$ cat src/rtl/soc_now_wb_arbiter.sv
// rtl/soc_now_wb_arbiter.sv - two-master round-robin Wishbone arbiter with bus-cycle lock and ack watchdog
// Shares one slave port between the management bus (m0) and the LA debug master (m1).
module soc_now_wb_arbiter #(
    parameter int unsigned TIMEOUT_CYCLES = 255
) (
    input  logic        wb_clk_i,
    input  logic        wb_rst_ni,
    input  logic        m0_cyc_i,
    input  logic        m0_stb_i,
    input  logic        m0_we_i,
    input  logic [3:0]  m0_sel_i,
    input  logic [31:0] m0_adr_i,
    input  logic [31:0] m0_dat_i,
    output logic [31:0] m0_dat_o,
    output logic        m0_ack_o,
    output logic        m0_err_o,
    input  logic        m1_cyc_i,
    input  logic        m1_stb_i,
    input  logic        m1_we_i,
    input  logic [3:0]  m1_sel_i,
    input  logic [31:0] m1_adr_i,
    input  logic [31:0] m1_dat_i,
    output logic [31:0] m1_dat_o,
    output logic        m1_ack_o,
    output logic        m1_err_o,
    output logic        s_cyc_o,
    output logic        s_stb_o,
    output logic        s_we_o,
    output logic [3:0]  s_sel_o,
    output logic [31:0] s_adr_o,
    output logic [31:0] s_dat_o,
    input  logic [31:0] s_dat_i,
    input  logic        s_ack_i,
    output logic [1:0]  grant_o,
    output logic        timeout_irq_o
);

    localparam int unsigned CW = $clog2(TIMEOUT_CYCLES + 1);
    localparam logic [CW-1:0] CNT_MAX  = CW'(TIMEOUT_CYCLES);
    localparam logic [CW-1:0] CNT_LAST = CW'(TIMEOUT_CYCLES - 1);

    typedef enum logic [1:0] {
        IDLE  = 2'd0,
        OWN0  = 2'd1,
        OWN1  = 2'd2,
        ABORT = 2'd3
    } state_e;

    state_e        state_q, state_d;
    logic          last_q, last_d;
    logic [CW-1:0] cnt_q, cnt_d;

    logic        req0, req1;
    logic        own0, own1, own_any;
    logic        act_cyc, act_stb, act_we;
    logic [3:0]  act_sel;
    logic [31:0] act_adr, act_dat;

    assign req0    = m0_cyc_i & m0_stb_i;
    assign req1    = m1_cyc_i & m1_stb_i;
    assign own0    = (state_q == OWN0);
    assign own1    = (state_q == OWN1);
    assign own_any = own0 | own1;

    assign act_cyc = own1 ? m1_cyc_i : m0_cyc_i;
    assign act_stb = own1 ? m1_stb_i : m0_stb_i;
    assign act_we  = own1 ? m1_we_i  : m0_we_i;
    assign act_sel = own1 ? m1_sel_i : m0_sel_i;
    assign act_adr = own1 ? m1_adr_i : m0_adr_i;
    assign act_dat = own1 ? m1_dat_i : m0_dat_i;

    always_ff @(posedge wb_clk_i or negedge wb_rst_ni) begin
        if (!wb_rst_ni) begin
            state_q <= IDLE;
            last_q  <= 1'b1;
            cnt_q   <= '0;
        end else begin
            state_q <= state_d;
            last_q  <= last_d;
            cnt_q   <= cnt_d;
        end
    end

    // last_q only moves on entry to an OWN state, so after an abort it still names the aborted master.
    always_comb begin
        state_d = state_q;
        last_d  = last_q;
        cnt_d   = '0;
        case (state_q)
            IDLE: begin
                if (req0 && req1) begin
                    state_d = last_q ? OWN0 : OWN1;
                    last_d  = ~last_q;
                end else if (req0) begin
                    state_d = OWN0;
                    last_d  = 1'b0;
                end else if (req1) begin
                    state_d = OWN1;
                    last_d  = 1'b1;
                end
            end
            OWN0, OWN1: begin
                if (!act_cyc) begin
                    state_d = IDLE;
                end else if (act_stb && !s_ack_i) begin
                    cnt_d = (cnt_q == CNT_MAX) ? CNT_MAX : cnt_q + 1'b1;
                    if (cnt_q == CNT_LAST) begin
                        state_d = ABORT;
                    end
                end
            end
            ABORT: begin
                state_d = IDLE;
            end
            default: begin
                state_d = IDLE;
            end
        endcase
    end

    assign s_cyc_o = own_any ? act_cyc : 1'b0;
    assign s_stb_o = own_any ? act_stb : 1'b0;
    assign s_we_o  = own_any ? act_we  : 1'b0;
    assign s_sel_o = own_any ? act_sel : 4'h0;
    assign s_adr_o = own_any ? act_adr : 32'h0;
    assign s_dat_o = own_any ? act_dat : 32'h0;

    assign m0_ack_o = own0 & s_ack_i;
    assign m1_ack_o = own1 & s_ack_i;
    assign m0_dat_o = own0 ? s_dat_i : 32'h0;
    assign m1_dat_o = own1 ? s_dat_i : 32'h0;
    assign m0_err_o = (state_q == ABORT) & ~last_q;
    assign m1_err_o = (state_q == ABORT) &  last_q;

    assign grant_o       = {own1, own0};
    assign timeout_irq_o = (state_q == ABORT);

endmodule

$ cat config.mk
export PLATFORM = asap7
export DESIGN_NAME = soc_now_wb_arbiter
export DESIGN_NICKNAME = d
export VERILOG_FILES = /design/src/rtl/soc_now_wb_arbiter.sv
export SDC_FILE = /design/constraint.sdc
export NUM_CORES = 1
export LEC_CHECK = 0
export BUFFER_PORTS_ARGS = -buffer_cell BUFx3_ASAP7_75t_R
export CAP_MARGIN = 15
export CORE_UTILIZATION = 35
export CORNER = TC
export DETAILED_ROUTE_END_ITERATION = 10
export PLACE_DENSITY = 0.93
export SYNTH_ARGS = -nofsm -noshare
export SYNTH_HDL_FRONTEND = slang
export SYNTH_SLANG_ARGS = --single-unit
$ cat constraint.sdc
# times in ps, capacitances in fF
create_clock -name wb_clk_i -period 380 [get_ports wb_clk_i]
set_input_delay 19 -clock wb_clk_i [delete_from_list [all_inputs] [get_ports wb_clk_i]]
set_output_delay 19 -clock wb_clk_i [all_outputs]
set_load 3 [all_outputs]
==> results.json, run 1 <==
{
  "cts_buffers": 3,
  "ff2ff_path_depth": 5,
  "drt_iter0_drc": 144,
  "die_w_um": 10.8,
  "final_nets": 724,
  "synth_seq_cells": 11,
  "rsz0062_at_grt": "no",
  "synth_top_area_share_pct": 33.2,
  "cp_top_family": "simple AND/OR/NAND/NOR gates",
  "arrival_ps": 342,
  "slowest_stage": "AND2x2",
  "slowest_delay_ps": 89,
  "wl_um": 1680,
  "num_antenna_cells": 0,
  "dr_wl_m4_um": 374,
  "grt_pass1_wl_um": 2300,
  "post-route-cell-area_sq_um": 56.0,
  "final-setup-viol-count": 0,
  "powerDensity_mw_per_mm2": 14200,
  "synthFlopType": "DFFASRHQNx1",
  "netlist_top_cells_count": "AND3x1 (69), AO22x1 (69), BUFx2 (30)",
  "finalCriticalPeriod_ps": 361,
  "setup_tns_ps": 0,
  "area_growth_pct": 105,
  "grt_max_degree": 72,
  "netlist_instances": 238,
  "wire_per_inst_um": 2.75,
  "hold_path.class": "in -> async",
  "status": "finished, final reports clean",
  "wl_m3_um": 658,
  "via_per_inst": 7.13,
  "cts_buffer_depth": 2,
  "cts_resized": 0,
  "fin_crit_sh_pct": 95.0,
  "worst_slew_pin_slew_ps": 197,
  "cts_root_buf": "BUFx2",
  "postCtsSetupBuffers": 0,
  "die_y_um": 10.8,
  "drive_gt1_share_pct": 65.6,
  "grt-ovfl-total": 0,
  "io_pins": 319,
  "maxCapViolations": 0,
  "worstPathMaxFanout": 71,
  "vdd_drop_max_mv": 4.63,
  "fillers": 431,
  "start_util_pct": 36.0,
  "crit_type": "reg -> out",
  "synth_top_cells_by_area": "AO22x1 (33%), AND3x1 (22%), DFFASRHQNx1 (15%)",
  "synth.cell_area_sq_um": 27.2,
  "core_sq_um": 75.6,
  "finClkSkew_ps": 2.44,
  "grt.total_usage_pct": 16.4,
  "power_leakage_nw": 58.3,
  "gp_congestion": 0.599,
  "dpl.hpwl_um": 1440,
  "h-tree-depth": 1,
  "slew_violations": 0,
  "clk_pin_slew_ps": 21,
  "crit_buf_inv": 2,
  "ant_nets": 0,
  "die_area_sq_um": 117,
  "cp.depth": 4,
  "route.detailed.drc": 0,
  "cp.required_ps": 361,
  "synth_top_area_cell": "AO22x1",
  "port_buffers": 318,
  "fmax_mhz": 2770,
  "synth_area_per_cell_sq_um": 0.114,
  "start_kind": "flop",
  "via_count": 4349,
  "row_count": 32,
  "crit_path_cell_trace": "BUFx6f > AND2x2 > AO22x1 > BUFx3",
  "m2_length_um": 473,
  "synthArstFlopShare_pct": 100,
  "dpl_cell_area_sq_um": 55.5,
  "clk_latency_ps": 41,
  "grt_pass1_vias": 3899,
  "firstDrtPassIters": 4,
  "ctsHoldBuffers": 2,
  "clock-sinks": 11,
  "yosysSeqAreaShare_pct": 15.3,
  "hold_viol_final": 0,
  "worstSetupEndpointType": "output port",
  "synthDistinctLibCells": 24,
  "max_slew_margin_pct": 38.4,
  "cts_tree": "done",
  "ys_warn_count": 1
}
worst min-delay path, cell delays in order:
cell and delay, ps:
BUFx2 13, BUFx3 14, BUFx2 32
registers in the layout, indices dropped and copies added (netlist names):
name	count
state_q	2
cnt_q	8
last_q	1
cells by family (layout without fill, tap and decap cells):
logic type,Yosys count,after routing,synth area share [%]
DFF,11,11,15.3
and+or+nand+nor,99,99,32.5
xor gates and xnor gates,2,2,1.18
other,1,11,0.161
buffers and inverters,39,337,10.3
AOI/OAI and AO/OA,86,86,40.5
cell usage in the layout, fill, tap and decap left out:
cell	netlist	final
BUFx6f	2	2
OA21x2	5	5
BUFx2	30	6
OA211x2	5	5
OAI21x1	2	2
AO22x1	69	69
BUFx3	0	322
AO22x2	1	1
AOI21x1	1	1
DFFASRHQNx1	11	11
OR4x1	3	3
TIEHIx1	1	11
AND2x2	11	11
NAND2x1	6	6
NOR3x1	1	1
NAND3x1	1	1
XOR2x2	2	2
AO21x1	1	1
AND4x1	1	1
OR3x1	3	3
AND3x1	69	69
INVx2	2	2
NOR2x1	4	4
INVx1	5	5
OA22x2	2	2
final cells by class:
type | count | area [sq um] | share of cell area (%)
tie cells | 11 | 0.481 | 0.860
inverters | 7 | 0.335 | 0.599
well taps | 64 | 1.87 | 3.34
clock buffers | 4 | 0.292 | 0.521
repair buffers | 326 | 28.6 | 51.1
multi-input cells | 187 | 20.2 | 36.1
flip-flops and latches | 11 | 4.17 | 7.45
per-layer routing:
| layer | share of wire (%) | vias to the layer above | track usage, % |
|---|---|---|---|
| M7 | 0 | - | 0 |
| M6 | 0 | 0 | 0 |
| M5 | 10 | 4 | 7.74 |
| M4 | 22 | 195 | 12.9 |
| M3 | 39 | 565 | 28.0 |
| M2 | 28 | 2062 | 32.6 |
| M1 | - | 1523 | - |
where the power goes:
part           switching (W)  total (W)  internal (W)
sequential         0.0000112  0.0000415     0.0000303
clock              0.0000117  0.0000224     0.0000107
combinational       0.000388   0.000729      0.000342
total               0.000410   0.000793      0.000383
stage by stage:
stage,total power (W),std cells,worst slack (ps),util (%),hold slack (ps)
after floorplan,0.000471,248,135,-,-7.67
after global placement,0.000762,604,80.0,73.5,17.9
after detailed placement,0.000766,604,75.1,73.5,17.9
after CTS,0.000789,610,29.9,74.0,5.02
after global routing,0.000815,610,5.49,74.0,5.13
final,0.000793,610,19.0,74.0,4.13
final timing paths:
check / to / slack, ps / startpoint
worst max register to register: cnt_q[6]$_DFF_PN0_ / 64 / state_q[0]$_DFFE_PN0P_
worst min-delay path: cnt_q[7]$_DFF_PN0_ / 4 / wb_rst_ni
worst max-delay path: s_adr_o[6] / 19 / state_q[1]$_DFFE_PN0P_
min in group wb_clk_i: state_q[1]$_DFFE_PN0P_ / 27 / m0_cyc_i
max in group asynchronous: last_q$_DFFE_PN1P_ / 337 / wb_rst_ni
worst min register to register: last_q$_DFFE_PN1P_ / 69 / last_q$_DFFE_PN1P_
Power figures use the tool's default switching activity.
==> inputs of run 2 (changes only) <==
--- a/config.mk
+++ b/config.mk
@@ -9,8 +9,11 @@
 export CAP_MARGIN = 15
 export CORE_UTILIZATION = 35
 export CORNER = TC
+export CTS_BUF_LIST = BUFx2_ASAP7_75t_R
 export DETAILED_ROUTE_END_ITERATION = 10
+export GPL_ROUTABILITY_DRIVEN = 1
 export PLACE_DENSITY = 0.93
+export RECOVER_POWER = 25
 export SYNTH_ARGS = -nofsm -noshare
 export SYNTH_HDL_FRONTEND = slang
 export SYNTH_SLANG_ARGS = --single-unit
==> run 2 against run 1 <==
Net effect:
- sequential cell count is the same
- first-iteration DRC count grew 3.5%
- via count grew 0.60%
- design area shrank 0.65%
- total power shrank 1.1%
- final cell count is the same
- combinational power shrank 1%
- hold slack gained 0.86 ps
- die area is the same
- critical path type unchanged
- critical endpoint unchanged
- largest power group unchanged
==> results.json, run 2 (same netlist as run 1, synthesis figures left out) <==
{
  "setup_tns_ps": 0,
  "drt_iter0_drc": 149,
  "vdd_drop_max_mv": 4.60,
  "fmax_mhz": 2750,
  "final_nets": 724,
  "powerDensity_mw_per_mm2": 14100,
  "status": "finished, final reports clean",
  "largest-register": "cnt_q",
  "hold_viol_final": 0,
  "arrival_ps": 344,
  "worst_slew_pin_slew_ps": 202,
  "io_pins": 319,
  "rr_endpoint": "cnt_q[6]$_DFF_PN0_",
  "clk_pin_slew_ps": 22,
  "grt_pass1_wl_um": 2300,
  "via_per_inst": 7.17,
  "h-tree-depth": 1,
  "gp_congestion": 0.599,
  "max_slew_margin_pct": 37.0,
  "fin_crit_sh_pct": 95.6,
  "worstSetupEndpointType": "output port",
  "crit_type": "reg -> out",
  "row_count": 32,
  "multi_input_area_sq_um": 20.2,
  "final-setup-viol-count": 0,
  "final_common_cell": "BUFx3",
  "grt_pass1_vias": 3899,
  "firstDrtPassIters": 4,
  "ant_nets": 0,
  "startpoint": "state_q[1]$_DFFE_PN0P_",
  "ff2ff_path_depth": 5,
  "port_buffers": 318,
  "power_leakage_nw": 57.0,
  "final_cell_mix": "BUFx3 (297), AND3x1 (69), AO22x1 (69)",
  "cp.required_ps": 361,
  "postCtsSetupBuffers": 0,
  "die_y_um": 10.8,
  "rsz0062_at_grt": "no",
  "cts_buffers": 3,
  "num_antenna_cells": 0,
  "grt_max_degree": 72,
  "start_util_pct": 36.0,
  "worstPathMaxFanout": 71,
  "cts_resized": 0,
  "clock-sinks": 11,
  "wl_um": 1670,
  "die_area_sq_um": 117,
  "power_w": 0.000785,
  "grt.total_usage_pct": 16.4,
  "area_growth_pct": 104,
  "cts_root_buf": "BUFx2",
  "cts_tree": "done",
  "fillers": 446,
  "r2r_setup_slack_ps": 63,
  "slew_violations": 0,
  "maxCapViolations": 0,
  "start_kind": "flop",
  "holdWs_ps": 4.99,
  "top_regs": "cnt_q (8), state_q (2), last_q (1)",
  "clk_latency_ps": 41,
  "hold_path.class": "in -> async",
  "wire_per_inst_um": 2.74,
  "largest_reg_flops": 8,
  "finalCriticalPeriod_ps": 363,
  "ctsHoldBuffers": 2,
  "cts_buffer_depth": 2,
  "finClkSkew_ps": 2.43,
  "drive_gt1_share_pct": 65.6,
  "grt-ovfl-total": 0,
  "route.detailed.drc": 0,
  "dpl.hpwl_um": 1440,
  "die_w_um": 10.8,
  "core_sq_um": 75.6,
  "seq_area_sq_um": 4.17,
  "via_count": 4375,
  "regToRegStartpoint": "state_q[0]$_DFFE_PN0P_"
}
run 2: cell types whose count changed in the layout (fill, tap and decap cells not counted):
cell / before / now
BUFx2: 6 / 31
BUFx3: 322 / 297
run 2: how the worst max path moves through the flow:
stage                     depth (start not counted)                  to  slack [ps]
after CTS                                         4          s_adr_o[6]          30
after global placement                            4         s_dat_o[29]          80
after floorplan                                   6  cnt_q[3]$_DFF_PN0_         135
after detailed placement                          5  cnt_q[6]$_DFF_PN0_          75
final                                             4          s_adr_o[6]          17
after global routing                              4          s_adr_o[6]           5
run 2: report_power, final:
group	internal [W]	total, W	switching (W)
sequential	0.0000303	0.0000415	0.0000112
clock	0.0000107	0.0000225	0.0000118
combinational	0.000335	0.000721	0.000386
run 2: metrics by stage:
| stage | cells | utilization (%) | instance area, sq um | setup WS (ps) |
|---|---|---|---|---|
| after global routing | 610 | 73.6 | 55.6 | 5.49 |
| after detailed placement | 604 | 73.5 | 55.5 | 75.1 |
| after floorplan | 248 | - | 27.7 | 135 |
| after global placement | 604 | 73.5 | 55.5 | 80.0 |
| after CTS | 610 | 74.0 | 56.0 | 29.9 |
| final | 610 | 73.6 | 55.6 | 16.7 |
run 2: cell type report:
cell class / instances / area share [%]
well taps: 64 / 3.36
inverters: 7 / 0.603
tie cells: 11 / 0.865
repair buffers: 326 / 50.8
flip-flops and latches: 11 / 7.50
clock buffers: 4 / 0.525
multi-input cells: 187 / 36.3
run 2: critical path, cell delays in order (launching register included):
cell	delay (ps)
DFFASRHQNx1	70
BUFx6f	37
AND2x2	87
AO22x1	61
BUFx3	24
run 2: routing by layer:
layer	global-route usage, %	wire (um)	part of all wire (%)
M3	28.0	658	39
M7	0	0	0
M6	0	0	0
M2	32.6	480	29
M4	12.9	361	22
M5	7.74	174	10
